**src/rtl/rom_streamer.sv**
```systemverilog
// Streams a burst of words out of a combinational ROM with a valid/ready handshake.
// One word every two cycles (fetch, then send), with a running XOR checksum of the burst.
module rom_streamer #(
    parameter int ADDR_W = 12,
    parameter int DATA_W = 32
) (
    input  logic              clk,
    input  logic              rst_n,
    input  logic              start,
    input  logic [ADDR_W-1:0] base_addr,
    input  logic [ADDR_W:0]   length,
    output logic [ADDR_W-1:0] rom_addr,
    input  logic [DATA_W-1:0] rom_data,
    output logic [DATA_W-1:0] out_data,
    output logic              out_valid,
    input  logic              out_ready,
    output logic              out_last,
    output logic              busy,
    output logic              done,
    output logic [DATA_W-1:0] checksum
);

    typedef enum logic [1:0] {
        IDLE  = 2'd0,
        FETCH = 2'd1,
        SEND  = 2'd2,
        DONE  = 2'd3
    } state_t;

    state_t            state;
    logic [ADDR_W-1:0] addr_cnt;
    logic [ADDR_W:0]   remain;

    assign rom_addr = addr_cnt;

    // busy and done are registered alongside the state so they are glitch-free
    // and never depend combinationally on out_ready.
    always_ff @(posedge clk or negedge rst_n) begin
        if (!rst_n) begin
            state     <= IDLE;
            addr_cnt  <= '0;
            remain    <= '0;
            out_data  <= '0;
            out_valid <= 1'b0;
            out_last  <= 1'b0;
            busy      <= 1'b0;
            done      <= 1'b0;
            checksum  <= '0;
        end else begin
            unique case (state)
                IDLE: begin
                    if (start) begin
                        checksum <= '0;
                        busy     <= 1'b1;
                        if (length != '0) begin
                            addr_cnt <= base_addr;
                            remain   <= length;
                            state    <= FETCH;
                        end else begin
                            done  <= 1'b1;
                            state <= DONE;
                        end
                    end
                end
                FETCH: begin
                    out_data  <= rom_data;
                    out_valid <= 1'b1;
                    out_last  <= (remain == (ADDR_W+1)'(1));
                    checksum  <= checksum ^ rom_data;
                    addr_cnt  <= addr_cnt + ADDR_W'(1);
                    remain    <= remain - (ADDR_W+1)'(1);
                    state     <= SEND;
                end
                SEND: begin
                    if (out_ready) begin
                        out_valid <= 1'b0;
                        if (out_last) begin
                            done  <= 1'b1;
                            state <= DONE;
                        end else begin
                            state <= FETCH;
                        end
                    end
                end
                DONE: begin
                    done  <= 1'b0;
                    busy  <= 1'b0;
                    state <= IDLE;
                end
                default: begin
                    state <= IDLE;
                end
            endcase
        end
    end

endmodule
```
**config.mk**
```make
export PLATFORM = ihp-sg13g2
export DESIGN_NAME = rom_streamer
export DESIGN_NICKNAME = d
export VERILOG_FILES = /design/src/rtl/rom_streamer.sv
export SDC_FILE = /design/constraint.sdc
export NUM_CORES = 1
export LEC_CHECK = 0
export BUFFER_PORTS_ARGS = -buffer_cell sg13g2_buf_2
export CORE_MARGIN = 20
export CORE_UTILIZATION = 40
export CTS_CLUSTER_DIAMETER = 100
export DETAILED_ROUTE_END_ITERATION = 10
export PLACE_DENSITY_LB_ADDON = 0.1
export SLEW_MARGIN = 40
export SYNTH_ARGS = -nofsm -noshare
export SYNTH_HDL_FRONTEND = slang
export SYNTH_SLANG_ARGS = --single-unit
```
**constraint.sdc**
```tcl
create_clock -name clk -period 1.1 [get_ports clk]
set_input_delay 0.165 -clock clk [delete_from_list [all_inputs] [get_ports clk]]
set_output_delay 0.165 -clock clk [all_outputs]
set_load 0.02 [all_outputs]
```
**ihp-sg13g2_excerpts/config.mk**
```make
# From ihp-sg13g2/config.mk (excerpt)
# A value set with ?= is a default, which the design's own settings replace.
export DONT_USE_CELLS += \
sg13g2_lgcp_1 \
sg13g2_sighold \
sg13g2_slgcp_1 \
sg13g2_dfrbp_2
export CORE_MARGIN ?= 17.5
export PLACE_DENSITY ?= 0.65
export MIN_ROUTING_LAYER    ?= Metal2
export MAX_ROUTING_LAYER    ?= Metal5
```
**ihp-sg13g2_excerpts/tech.lef**
```lef
# From ihp-sg13g2/lef/sg13g2_tech.lef (excerpt)
LAYER Metal1
  TYPE ROUTING ;
  DIRECTION HORIZONTAL ;
  PITCH 0.42 ;
  WIDTH 0.16 ;
END Metal1
LAYER Metal2
  TYPE ROUTING ;
  DIRECTION VERTICAL ;
  PITCH 0.48 ;
  WIDTH 0.20 ;
END Metal2
LAYER Metal3
  TYPE ROUTING ;
  DIRECTION HORIZONTAL ;
  PITCH 0.42 ;
  WIDTH 0.20 ;
END Metal3
LAYER Metal4
  TYPE ROUTING ;
  DIRECTION VERTICAL ;
  PITCH 0.48 ;
  WIDTH 0.20 ;
END Metal4
LAYER Metal5
  TYPE ROUTING ;
  DIRECTION HORIZONTAL ;
  PITCH 0.42 ;
  WIDTH 0.20 ;
END Metal5
# From ihp-sg13g2/lef/sg13g2_stdcell.lef (excerpt)
SITE CoreSite
  CLASS CORE ;
  SIZE 0.48 BY 3.78 ;
END CoreSite
```
**ihp-sg13g2_excerpts/setRC.tcl**
```tcl
# From ihp-sg13g2/setRC.tcl (excerpt)
# kohm/um and pF/um, for estimates until the routed wires are extracted.
set_layer_rc -layer Metal2 -resistance 2.53519E-03 -capacitance 1.69121E-04
set_layer_rc -layer Metal3 -resistance 1.54329E-03 -capacitance 1.82832E-04
set_layer_rc -layer Metal4 -resistance 6.31424E-04 -capacitance 1.66454E-04
set_layer_rc -layer Metal5 -resistance 6.84051E-04 -capacitance 8.57431E-05
set_wire_rc -signal -resistance 2.07259E-03 -capacitance 1.73072E-04
set_wire_rc -clock -resistance 2.48603E-03 -capacitance 1.44812E-04
```
**ihp-sg13g2_excerpts/cells.lib**
```liberty
/* An excerpt, not the whole library; the values are those that the flow read. It holds, for a
   selection of cell families, the type with the most instances after synthesis of the first run.
   Some cells of the worst setup path after layout of the first run are included. Some of that
   path's arcs have their delay table, with only the index points near the path's slews and loads.
   Of an arc's conditions, only those that set its delay on the path are kept. Other cells,
   attributes and tables are omitted. */
/* ihp-sg13g2/lib/sg13g2_stdcell_typ_1p20V_25C.lib */
library (sg13g2_stdcell_typ_1p20V_25C) {
  delay_model : table_lookup;
  capacitive_load_unit (1,pf);
  leakage_power_unit : "1pW";
  time_unit : "1ns";
  voltage_unit : "1V";
  input_threshold_pct_fall : 50;
  input_threshold_pct_rise : 50;
  nom_temperature : 25;
  nom_voltage : 1.2;
  output_threshold_pct_fall : 50;
  output_threshold_pct_rise : 50;
  slew_lower_threshold_pct_fall : 20;
  slew_lower_threshold_pct_rise : 20;
  slew_upper_threshold_pct_fall : 80;
  slew_upper_threshold_pct_rise : 80;
  operating_conditions (sg13g2_stdcell_typ_1p20V_25C) {
    process : 1;
    temperature : 25;
    voltage : 1.2;
  }
  lu_table_template (TIMING_DELAY_7x7ds1) {
    variable_1 : input_net_transition;
    variable_2 : total_output_net_capacitance;
  }
  cell (sg13g2_a21o_1) {
    area : 12.7008;
    pin (X) {
      direction : "output";
      function : "((A1*A2)+B1)";
      timing () {
        related_pin : "A1";
        timing_sense : positive_unate;
        timing_type : combinational;
        when : "!B1";
        cell_rise (TIMING_DELAY_7x7ds1) {
          index_1 ("0.0966, 0.174");
          index_2 ("0.001, 0.0234");
          values ( \
            "0.116643, 0.187459", \
            "0.142067, 0.214006" \
          );
        }
      }
    }
    pin (A1) {
      direction : "input";
      capacitance : 0.00271758;
    }
    pin (A2) {
      direction : "input";
      capacitance : 0.00280734;
    }
    pin (B1) {
      direction : "input";
      capacitance : 0.00263163;
    }
  }
  cell (sg13g2_and4_1) {
    area : 14.5152;
    pin (X) {
      direction : "output";
      function : "(A*B*C*D)";
      timing () {
        related_pin : "A";
        timing_sense : positive_unate;
        timing_type : combinational;
        cell_rise (TIMING_DELAY_7x7ds1) {
          index_1 ("0.0186, 0.0966, 0.174");
          index_2 ("0.001, 0.0234");
          values ( \
            "0.113783, 0.19665", \
            "0.14386, 0.227413", \
            "0.168425, 0.252895" \
          );
        }
      }
    }
    pin (A) {
      direction : "input";
      capacitance : 0.00236977;
    }
    pin (B) {
      direction : "input";
      capacitance : 0.00249579;
    }
    pin (C) {
      direction : "input";
      capacitance : 0.00249119;
    }
    pin (D) {
      direction : "input";
      capacitance : 0.00249915;
    }
  }
  cell (sg13g2_buf_4) {
    area : 14.5152;
    pin (X) {
      direction : "output";
      function : "A";
      timing () {
        related_pin : "A";
        timing_sense : positive_unate;
        timing_type : combinational;
        cell_fall (TIMING_DELAY_7x7ds1) {
          index_1 ("0.0186, 0.0966, 0.174");
          index_2 ("0.001, 0.0936");
          values ( \
            "0.0624446, 0.126646", \
            "0.0998451, 0.165055", \
            "0.124525, 0.191821" \
          );
        }
      }
    }
    pin (A) {
      direction : "input";
      capacitance : 0.00370215;
    }
  }
  cell (sg13g2_dfrbpq_1) {
    area : 48.9888;
    cell_leakage_power : 510.516;
    pin (Q) {
      direction : "output";
      function : "IQ";
    }
    pin (CLK) {
      direction : "input";
      capacitance : 0.00276968;
    }
    pin (D) {
      direction : "input";
      capacitance : 0.00141962;
    }
    pin (RESET_B) {
      direction : "input";
      capacitance : 0.00508666;
    }
    ff (IQ,IQN) {
      clear : "RESET_B'";
      clocked_on : "CLK";
      next_state : "D";
    }
  }
  cell (sg13g2_dfrbpq_2) {
    area : 50.8032;
    pin (Q) {
      direction : "output";
      function : "IQ";
      timing () {
        related_pin : "CLK";
        timing_sense : non_unate;
        timing_type : rising_edge;
        cell_fall (TIMING_DELAY_7x7ds1) {
          index_1 ("0.0186, 0.0966");
          index_2 ("0.001, 0.0468, 0.078");
          values ( \
            "0.166796, 0.229169, 0.264228", \
            "0.204373, 0.266674, 0.301771" \
          );
        }
      }
    }
    pin (CLK) {
      direction : "input";
      capacitance : 0.00277906;
    }
    pin (D) {
      direction : "input";
      capacitance : 0.00142328;
    }
    pin (RESET_B) {
      direction : "input";
      capacitance : 0.00513072;
    }
    ff (IQ,IQN) {
      clear : "RESET_B'";
      clocked_on : "CLK";
      next_state : "D";
    }
  }
  cell (sg13g2_inv_1) {
    area : 5.4432;
    cell_leakage_power : 63.0032;
    pin (Y) {
      direction : "output";
      function : "!(A)";
    }
    pin (A) {
      direction : "input";
      capacitance : 0.00286745;
    }
  }
  cell (sg13g2_nand2_1) {
    area : 7.2576;
    cell_leakage_power : 81.2456;
    pin (Y) {
      direction : "output";
      function : "!(A*B)";
    }
    pin (A) {
      direction : "input";
      capacitance : 0.00288593;
    }
    pin (B) {
      direction : "input";
      capacitance : 0.00297812;
    }
  }
  cell (sg13g2_nor3_2) {
    area : 16.3296;
    pin (Y) {
      direction : "output";
      function : "!(A+B+C)";
      timing () {
        related_pin : "C";
        timing_sense : negative_unate;
        timing_type : combinational;
        cell_fall (TIMING_DELAY_7x7ds1) {
          index_1 ("0.0186, 0.0966");
          index_2 ("0.001, 0.0468");
          values ( \
            "0.0219158, 0.0750388", \
            "0.0433905, 0.121461" \
          );
        }
      }
    }
    pin (A) {
      direction : "input";
      capacitance : 0.00575969;
    }
    pin (B) {
      direction : "input";
      capacitance : 0.0057518;
    }
    pin (C) {
      direction : "input";
      capacitance : 0.00557185;
    }
  }
  cell (sg13g2_o21ai_1) {
    area : 9.072;
    cell_leakage_power : 126.64;
    pin (Y) {
      direction : "output";
      function : "!((A1+A2)*B1)";
      timing () {
        related_pin : "B1";
        timing_sense : negative_unate;
        timing_type : combinational;
        when : "(!A1 * A2)";
        cell_rise (TIMING_DELAY_7x7ds1) {
          index_1 ("0.0186, 0.0966, 0.174");
          index_2 ("0.001, 0.0234");
          values ( \
            "0.0262113, 0.103863", \
            "0.049992, 0.147256", \
            "0.0625123, 0.18345" \
          );
        }
      }
    }
    pin (A1) {
      direction : "input";
      capacitance : 0.00337155;
    }
    pin (A2) {
      direction : "input";
      capacitance : 0.0033406;
    }
    pin (B1) {
      direction : "input";
      capacitance : 0.00320963;
    }
  }
}
```
# Cells and area after synthesis of the first run, for the excerpt's cell types
synth_cells_by_type:
  columns: ["cell_type", "count", "area_um2"]
  rows:
  - ["o21ai_1", 107, 970.7]
  - ["dfrbpq_1", 95, 4653.9]
  - ["nand2_1", 50, 362.9]
  - ["inv_1", 48, 261.3]
  - ["a21o_1", 5, 63.5]
  - ["and4_1", 2, 29.0]
  - ["nor3_2", 1, 16.3]
  - ["buf_4", 1, 14.5]
  - ["other types (19)", 160, 1538.0]
  - ["total", 469, 7910.2]

# Cell delays on the worst setup path of the routed design of the first run
# With extracted wires. A load is pins plus wire; the timer also models wire resistance, so a delay can differ from the table's value at that load.
layout_path_start:
  path_kind: "flip-flop to flip-flop"
  launch_clk_at_ns: 0.2856
layout_arcs:
  columns: ["cell_type", "arc", "edges", "input_wire_delay_ns", "input_transition_ns", "fanout", "load_pF", "cell_delay_ns", "out_arrival_ns"]
  rows:
  - ["dfrbpq_2", "CLK -> Q", "rise -> fall", 0.0000, 0.0287, 4, 0.0289, 0.2094, 0.4950]
  - ["nor4_2", "A -> Y", "fall -> rise", 0.0005, 0.0568, 1, 0.0034, 0.1380, 0.6335]
  - ["and4_1", "A -> X", "rise -> rise", 0.0000, 0.0923, 3, 0.0138, 0.1898, 0.8233]
  - ["nor3_2", "C -> Y", "rise -> fall", 0.0001, 0.0808, 2, 0.0081, 0.0503, 0.8737]
  - ["buf_4", "A -> X", "fall -> fall", 0.0000, 0.0470, 5, 0.0355, 0.0998, 0.9736]
  - ["buf_4", "A -> X", "fall -> fall", 0.0005, 0.0411, 5, 0.0244, 0.0895, 1.0636]
  - ["o21ai_1", "B1 -> Y", "fall -> rise", 0.0002, 0.0328, 1, 0.0084, 0.0574, 1.1212]
  - ["a21o_1", "A1 -> X", "rise -> rise", 0.0001, 0.1163, 1, 0.0029, 0.1291, 1.2504]
layout_capture:
  arrival_time_ns: 1.2505
  required_time_ns: 1.2718
  setup_slack_ns: 0.0213

==> impl_metrics.ini, run 1 <==
[worst_setup_path]
cp.required_ns = 1.27
rr_startpoint = state[0]
worst_setup_path_end_kind = flip-flop
r2r_end = remain[12]
crit_type = flip-flop to flip-flop
worst_setup_path_start_kind = flip-flop
rr_worst_depth = 7
critPathLaunch = state[0]
cp.arrival_ns = 1.25
critPathMaxFanout = 5
r2r_setup_slack_ns = 0.02

[clock_network]
clk_pin_slew_ns = 0.03
cts.sinks = 95
insertion_delay_ns = 0.29
cts_tree = done
clock_path_buffers = 2
cts_max_level = 4
cts-root-buf = buf_8
cts_buffers = 17

[layout]
seq_area_um2 = 4660
syn_to_final_growth_pct = 36.6
multi_input_area_um2 = 2810
fillCellCount = 1073
stdcell_count = 711
antenna_cells = 0
fin_nets = 773
drive_above_1_share = 0.302

[routing]
drcViolationCount = 0
first_pass_iters = 4
antenna_left = 0
drtIter0Drc = 166
via_count = 4011
wl_um = 19000
avgViaCountPerCell = 5.64
wl_per_cell_um = 26.7

[sta]
drv_slew = 0
timing.fmax_ghz = 0.927
skew_ns = 0.00443
rsz0062_at_grt = true
final.min_clock_period_ns = 1.08
hold_viol = 0
finalSetupViolations = 0
slew_headroom = 0.905
drv_fanout = 1
tightest_slew_ns = 0.238
post-route-period-util = 0.981
hold_ws_ns = 0.0559

[synth]
synth-seq-area-share = 0.588
ys_ff_latch = 95
syn-num-nets = 530
netlist_instances = 469
synth_area_per_cell_um2 = 16.9
synthDistinctLibCells = 27
ys_warn_count = 1
netlist_area_um2 = 7910

[floorplanning]
start_util = 0.415
pin_count = 141
dieArea_um2 = 32600
dieHeight_um = 181
die_w_um = 181
rows = 36
tap_cells = 0
fp.coreArea_um2 = 19100

[power_and_ir_drop]
power_per_cell_area_nw_per_um2 = 1530
p_leak_nw = 589
ir_drop_mv = 20.0

[grt]
grt_antenna_before_repair = 0
grt_pass1_vias = 4278
grt_pass1_wl_um = 29000
grt_max_degree = 17
grt_usage = 0.0778
grt.overflow.total = 0

[hold_path]
hold_depth = 3
min_from = rom_data[22]
hp-class = input port to flip-flop
hold_end = out_data[22]

[status]
violations = max-fanout violations
status = finished with violations

[placement]
dp_hpwl_um = 15000
place_congestion = 0.581
portBuffers = 140
dp_cells = 683

[job]
maxCapViolCount = 0
## state kept, by name, indices dropped and copies added, names as in the netlist
name,cells
out_data,32
state,2
rom_addr,12
out_last,1
checksum,32
remain,13
out_valid,1
done,1
busy,1
## metal layers
metal	vias to the layer above	routed length (um)	track usage
Metal5	-	0	0
Metal4	0	81	0
Metal3	22	8320	0.123
Metal2	1803	10600	0.197
Metal1	2186	-	-
## stage by stage
step	power (mW)	area (um2)	worst slack [ns]	util	TNS (ns)
after detailed placement	13.0	9810	-0.152	0.515	-2.28
final	16.5	10800	0.0213	0.566	0
after floorplan	10.6	7910	0.0262	-	0
after CTS	16.4	10600	0.00169	0.557	0
after global routing	17.4	10800	-0.0242	0.566	-0.0527
after global placement	12.9	9810	-0.0973	0.515	-1.63
## placed cells by master, fill, tap and decap left out, drive strengths merged, types with 7 or more instances in the layout
cell type,synthesis,final
inv,48,49
nand2,50,50
dfrbpq,95,95
a21oi,31,31
nand3,42,42
nor2,19,19
a22oi,15,15
o21ai,107,107
buf,24,265
nor3,7,7
## area by class of cell
class,instances,share of cell area
Clock buffer,17,0.0694
Clock inverter,1,0.000504
Inverter,48,0.0242
Multi-Input combinational cell,302,0.260
Sequential cell,95,0.431
Timing Repair Buffer,248,0.215
## cell families (layout without fill, tap and decap cells)
group                  Yosys count  count (layout)  synth area share
buffers and inverters           72             314            0.0658
AND/OR/NAND/NOR                144             144             0.159
flip-flops                      95              95             0.588
AO/OA/AOI/OAI                  158             158             0.187
## Yosys cell counts
master    instances  area (um2)
o21ai_1         107         971
dfrbpq_1         95        4650
nand2_1          50         363
inv_1            48         261
nand3_1          42         381
a21oi_1          31         281
nor2_1           19         138
a22oi_1          15         163
buf_1            12        87.1
buf_2             7        63.5
nor3_1            6        54.4
a21o_1            5        63.5
buf_8             4        94.3
nor4_1            4        43.5
or2_1             4        36.3
and2_1            3        27.2
nand4_1           3        32.7
and3_1            2        25.4
and4_1            2        29.0
nand2b_1          2        18.1
nor4_2            2        43.5
buf_4             1        14.5
nand3b_1          1        12.7
nor2b_1           1        9.07
nor3_2            1        16.3
or3_1             1        12.7
or4_1             1        14.5
## where the power goes
group / switching, mW / internal [mW]
clock network: 1.04 / 2.18
logic: 3.24 / 2.30
registers: 0.707 / 7.06
total: 4.99 / 11.5
## worst max-delay path by stage
stage / end / slack (ns) / cells after the start
3_3_place_gp: rom_addr[5] / -0.1 / 7
5_1_grt: remain[12] / -0.02 / 7
4_1_cts: remain[7] / 0.002 / 6
3_5_place_dp: rom_addr[5] / -0.15 / 7
6_report: remain[12] / 0.02 / 7
2_1_floorplan: rom_addr[5] / 0.03 / 8
## worst max-delay path, stage by stage (launching register included)
cell,delay (ns)
dfrbpq_2,0.21
nor4_2,0.14
and4_1,0.19
nor3_2,0.05
buf_4,0.10
buf_4,0.09
o21ai_1,0.06
a21o_1,0.13
## repair_timing
item / in CTS / in global routing
pin swaps: 2 / 12
setup endpoints to repair: 22 / 46
setup buffers: 3 / 7
hold buffers: 0 / 0
resized for setup: 4 / 26
cloned: 0 / 0
(Power assumes the default switching activity.)
==> inputs of run 2 (changes only) <==
--- a/config.mk
+++ b/config.mk
@@ -5,12 +5,13 @@
 export SDC_FILE = /design/constraint.sdc
 export NUM_CORES = 1
 export LEC_CHECK = 0
-export BUFFER_PORTS_ARGS = -buffer_cell sg13g2_buf_2
 export CORE_MARGIN = 20
 export CORE_UTILIZATION = 40
 export CTS_CLUSTER_DIAMETER = 100
 export DETAILED_ROUTE_END_ITERATION = 10
+export DONT_BUFFER_PORTS = 1
 export PLACE_DENSITY_LB_ADDON = 0.1
+export SKIP_CTS_REPAIR_TIMING = 1
 export SLEW_MARGIN = 40
 export SYNTH_ARGS = -nofsm -noshare
 export SYNTH_HDL_FRONTEND = slang
==> run 2 against run 1 <==
Compared with the run above: via count fell by 8.6%; first-iteration DRC count rose by 5.4%; clock-buffer cell count did not move; power fell by 7.0%; clock power barely moved; critical path type unchanged; die area did not move; non-clock buffer count fell by 137; largest power group unchanged; sequential power rose by 11%; global-route usage fell by 0.71 points; the flow finishes with violations (negative hold slack, max-fanout violations).
==> impl_metrics.ini, run 2 (same netlist as run 1, synthesis figures left out) <==
[floorplanning]
die_w_um = 181
dieArea_um2 = 32600
rows = 36
fp.coreArea_um2 = 19100
dieHeight_um = 181
pin_count = 141
start_util = 0.415
tap_cells = 0

[power_and_ir_drop]
power_per_cell_area_nw_per_um2 = 1580
p_leak_nw = 657
power.total_mw = 15.4
ir_drop_mv = 14.2

[worst_setup_path]
path_delay_family = simple AND/OR/NAND/NOR gates
cp.arrival_ns = 1.23
worst_setup_path_start_kind = flip-flop
cp_common_cell = nand2_1
crit_type = flip-flop to flip-flop
worst_setup_path_end_kind = flip-flop
cp.required_ns = 1.28
cp_cell_sequence = nor4_2 > buf_1 > nand2_1 > o21ai_1 > nand2_1 > a21o_1
slowest_delay_ns = 0.21
critPathMaxFanout = 4
slowest_stage = dfrbpq_2
path_buf_inv = 1

[layout]
mostFrequentLayoutCell = o21ai_1
stdcell_count = 574
reg_top3 = checksum: 32 flops, out_data: 32 flops, remain: 13 flops
syn_to_final_growth_pct = 22.8
fin_nets = 636
final_cell_area_um2 = 9710
antenna_cells = 0
final_cell_mix = 107 x o21ai_1, 92 x dfrbpq_1, 54 x buf_1, 49 x inv_1, 46 x nand2_1
drive_above_1_share = 0.108

[grt]
grt_pass1_vias = 3688
grt_pass1_wl_um = 25900
grt_max_degree = 96
grt_antenna_before_repair = 0
grt_usage = 0.0707
grt.overflow.total = 0

[sta]
finalSetupViolations = 0
tightest_slew_ns = 0.193
skew_ns = 0.0130
rsz0062_at_grt = true
timing.fmax_ghz = 0.953
drv_slew = 0
hold_ws_ns = -0.0179
final.min_clock_period_ns = 1.05
drv_fanout = 1
post-route-period-util = 0.954
slew_headroom = 0.923
hold_viol = 19

[clock_network]
clk_pin_slew_ns = 0.03
clock_path_buffers = 2
cts_buffers = 17
cts.sinks = 95
insertion_delay_ns = 0.30
cts_tree = done
cts_max_level = 4
cts-root-buf = buf_8

[routing]
antenna_left = 0
wl_um = 17400
drcViolationCount = 0
via_count = 3665
first_pass_iters = 5
drtIter0Drc = 175
wl_per_cell_um = 30.3
avgViaCountPerCell = 6.39

[placement]
dp_hpwl_um = 13200
placed_area_um2 = 8350
portBuffers = 0
place_congestion = 0.569
dp_cells = 521

[status]
status = finished with violations
violations = negative hold slack, max-fanout violations

[hold_path]
hp-class = input port to asynchronous set/reset pin

[job]
maxCapViolCount = 0
run 2: changes by cell type in the layout (fill, tap and decap cells not counted), sizes merged:
cell	before	now
buf	265	100
dlygate4sd3	0	28
run 2: routing by layer:
layer	wire (um)	part of all wire	GRT usage
Metal5	0	0	0
Metal2	9190	0.53	0.172
Metal4	124	0.0071	0
Metal3	8050	0.46	0.117
run 2: final timing paths:
kind / startpoint / to / slack [ns] / cells past startpoint
worst min-delay path: rst_n / rom_addr[9] / -0.02 / 0
max in group asynchronous: rst_n / remain[5] / 1.03 / 0
worst max register to register: remain[2] / remain[7] / 0.05 / 6
worst max-delay path: remain[2] / remain[7] / 0.05 / 6
worst min register to register: remain[8] / remain[8] / 0.30 / 2
min in group clk: rom_data[16] / out_data[16] / 0.01 / 2
run 2: final cells by class:
class | count | area [um2]
clock inverters | 1 | 5.44
flip-flops and latches | 95 | 4660
inverters | 48 | 261
clock buffers | 17 | 749
multi-input cells | 302 | 2790
fillers | 1040 | 9360
repair buffers | 111 | 1240
run 2: stage by stage:
stage | util | TNS (ns) | worst slack [ns] | hold slack [ns]
6_report | 0.509 | 0 | 0.0505 | -0.0179
5_1_grt | 0.509 | -0.0165 | -0.00848 | 0.00196
4_1_cts | 0.477 | -0.315 | -0.0450 | -0.0300
3_5_place_dp | 0.438 | -0.488 | -0.0436 | 0.281
3_3_place_gp | 0.438 | -0.0215 | -0.0136 | 0.276
2_1_floorplan | - | 0 | 0.0262 | 0.262
run 2: report_power, final:
| part | internal [mW] | switching, mW |
|---|---|---|
| Sequential | 7.08 | 1.58 |
| Clock | 2.18 | 1.03 |
| Combinational | 1.49 | 2.00 |
==> inputs of run 3 (changes only) <==
--- a/config.mk
+++ b/config.mk
@@ -5,13 +5,15 @@
 export SDC_FILE = /design/constraint.sdc
 export NUM_CORES = 1
 export LEC_CHECK = 0
+export CAP_MARGIN = 20
 export CORE_MARGIN = 20
 export CORE_UTILIZATION = 40
 export CTS_CLUSTER_DIAMETER = 100
 export DETAILED_ROUTE_END_ITERATION = 10
 export DONT_BUFFER_PORTS = 1
-export PLACE_DENSITY_LB_ADDON = 0.1
+export PLACE_DENSITY = 0.65
 export SKIP_CTS_REPAIR_TIMING = 1
+export SKIP_LAST_GASP = 1
 export SLEW_MARGIN = 40
 export SYNTH_ARGS = -nofsm -noshare
 export SYNTH_HDL_FRONTEND = slang
==> run 3 against run 2 <==
Compared with the run above: critical endpoint is now rom_addr[0]; cell area fell by 1.5%; sequential power hardly changed; clock power is essentially flat; first-iteration DRC count down 0.57%; die area unchanged; largest cell class unchanged; cell count decreased by 2.8%; the flow still finishes with violations (negative hold slack, max-fanout violations); clock-buffer cell count did not move; highest routed layer unchanged.
==> impl_metrics.ini, run 3 (same netlist as run 1, synthesis figures left out) <==
[grt]
grt_pass1_wl_um = 25500
grt_antenna_before_repair = 0
grt.overflow.total = 0
grt_usage = 0.0682
grt_pass1_vias = 3546
grt_max_degree = 96

[worst_setup_path]
cp.arrival_ns = 1.23
critPathMaxFanout = 6
crit_type = flip-flop to flip-flop
worst_setup_path_end_kind = flip-flop
slowest_stage = dfrbpq_2
worst_setup_path_start_kind = flip-flop
cp.required_ns = 1.26
slowest_delay_ns = 0.21
cp_cell_sequence = nor4_2 > and4_1 > nor3_2 > buf_8 > buf_1 > a21oi_2 > a22oi_1

[power_and_ir_drop]
p_sw_mw = 4.67
combPwrFrac = 0.239
p_leak_nw = 665
intPower_mw = 10.9
power_per_cell_area_nw_per_um2 = 1630
clockPowerShare = 0.204
sw_frac_of_total = 0.300
ir_drop_mv = 12.5
p_seq_frac = 0.556
power.total_mw = 15.6

[clock_network]
insertion_delay_ns = 0.29
cts.sinks = 95
cts_max_level = 4
cts-root-buf = buf_8
cts_buffers = 17
clock_path_buffers = 2
cts_tree = done
clk_pin_slew_ns = 0.03

[floorplanning]
start_util = 0.415
tap_cells = 0
fp.coreArea_um2 = 19100
die_w_um = 181
rows = 36
dieArea_um2 = 32600
pin_count = 141
dieHeight_um = 181

[routing]
antenna_left = 0
dr_wl_metal3_um = 8070
metal4_wirelength_um = 141
avgViaCountPerCell = 6.44
wl_per_cell_um = 30.4
drcViolationCount = 0
wl_um = 17000
wl_metal2_um = 8770
first_pass_iters = 4
via_count = 3591
drtIter0Drc = 174

[placement]
place_congestion = 0.582
dp_hpwl_um = 12900
portBuffers = 0

[layout]
antenna_cells = 0
final_cell_mix = 107 x o21ai_1, 93 x dfrbpq_1, 55 x buf_1, 50 x nand2_1, 49 x inv_1
reg_top3 = checksum: 32 flops, out_data: 32 flops, remain: 13 flops
mostFrequentLayoutCell = o21ai_1
syn_to_final_growth_pct = 21.0
fillCellCount = 1058
fin_nets = 620
drive_above_1_share = 0.0950

[status]
violations = negative hold slack, max-fanout violations
status = finished with violations

[sta]
finalSetupViolations = 0
hold_ws_ns = -0.0145
final.min_clock_period_ns = 1.07
slew_headroom = 0.837
tightest_slew_ns = 0.408
setup_tns_ns = 0
post-route-period-util = 0.977
rsz0062_at_grt = true
skew_ns = 0.00374
drv_slew = 0
timing.fmax_ghz = 0.931
hold_viol = 21
drv_fanout = 2

[hold_path]
hp-class = input port to asynchronous set/reset pin

[job]
maxCapViolCount = 0
## run 3: cell types whose count changed in the layout (fill, tap and decap cells not counted), sizes merged
cell         previous run  this run
dlygate4sd3            28        16
buf                   100        96
## run 3: cell type report
class                           instances  area [um2]  share of cell area
Timing Repair Buffer                   95        1120               0.118
Multi-Input combinational cell        302        2770               0.290
Clock buffer                           17         749              0.0783
Sequential cell                        95        4660               0.487
Inverter                               48         261              0.0273
Clock inverter                          1        5.44            0.000569
## run 3: layer usage
| metal | GRT usage | share of wire |
|---|---|---|
| Metal2 | 0.162 | 0.52 |
| Metal4 | 0 | 0.0083 |
| Metal3 | 0.116 | 0.48 |
| Metal5 | 0 | 0 |
## run 3: final timing paths
check	from	end	slack, ns	cells past startpoint
setup reg to reg	state[0]	rom_addr[0]	0.03	7
max in group asynchronous	rst_n	remain[4]	0.35	1
hold / removal	rst_n	rom_addr[8]	-0.01	0
min in group clk	rom_data[18]	out_data[18]	0	2
hold reg to reg	remain[11]	remain[11]	0.31	2
setup / recovery	state[0]	rom_addr[0]	0.03	7
## run 3: per-stage QoR
stage | cell area, um2 | worst slack (ns) | hold WS [ns] | instances | util
after floorplan | 7910 | 0.0262 | 0.262 | 469 | -
after CTS | 9190 | -0.0414 | -0.0314 | 536 | 0.482
final | 9570 | 0.0258 | -0.0145 | 558 | 0.502
after detailed placement | 8430 | -0.0291 | 0.279 | 518 | 0.442
after global placement | 8430 | -0.0203 | 0.278 | 518 | 0.442
after global routing | 9570 | -0.0213 | 0.000228 | 558 | 0.502
## run 3: worst max-delay path: cells and delay by family (launching register included)
| kind | cells | cell delay [ns] |
|---|---|---|
| flops | 1 | 0.21 |
| buf+inv | 2 | 0.23 |
| simple gates | 3 | 0.35 |
| compound gates | 2 | 0.14 |
## run 3: power by group through the flow
stage,sequential [mW],clock [mW],combinational (mW)
2_1_floorplan,8.49,0,2.15
3_3_place_gp,8.69,0,3.39
3_5_place_dp,8.72,0,3.51
4_1_cts,8.69,3.24,3.54
5_1_grt,8.82,3.35,4.15
6_report,8.66,3.18,3.73
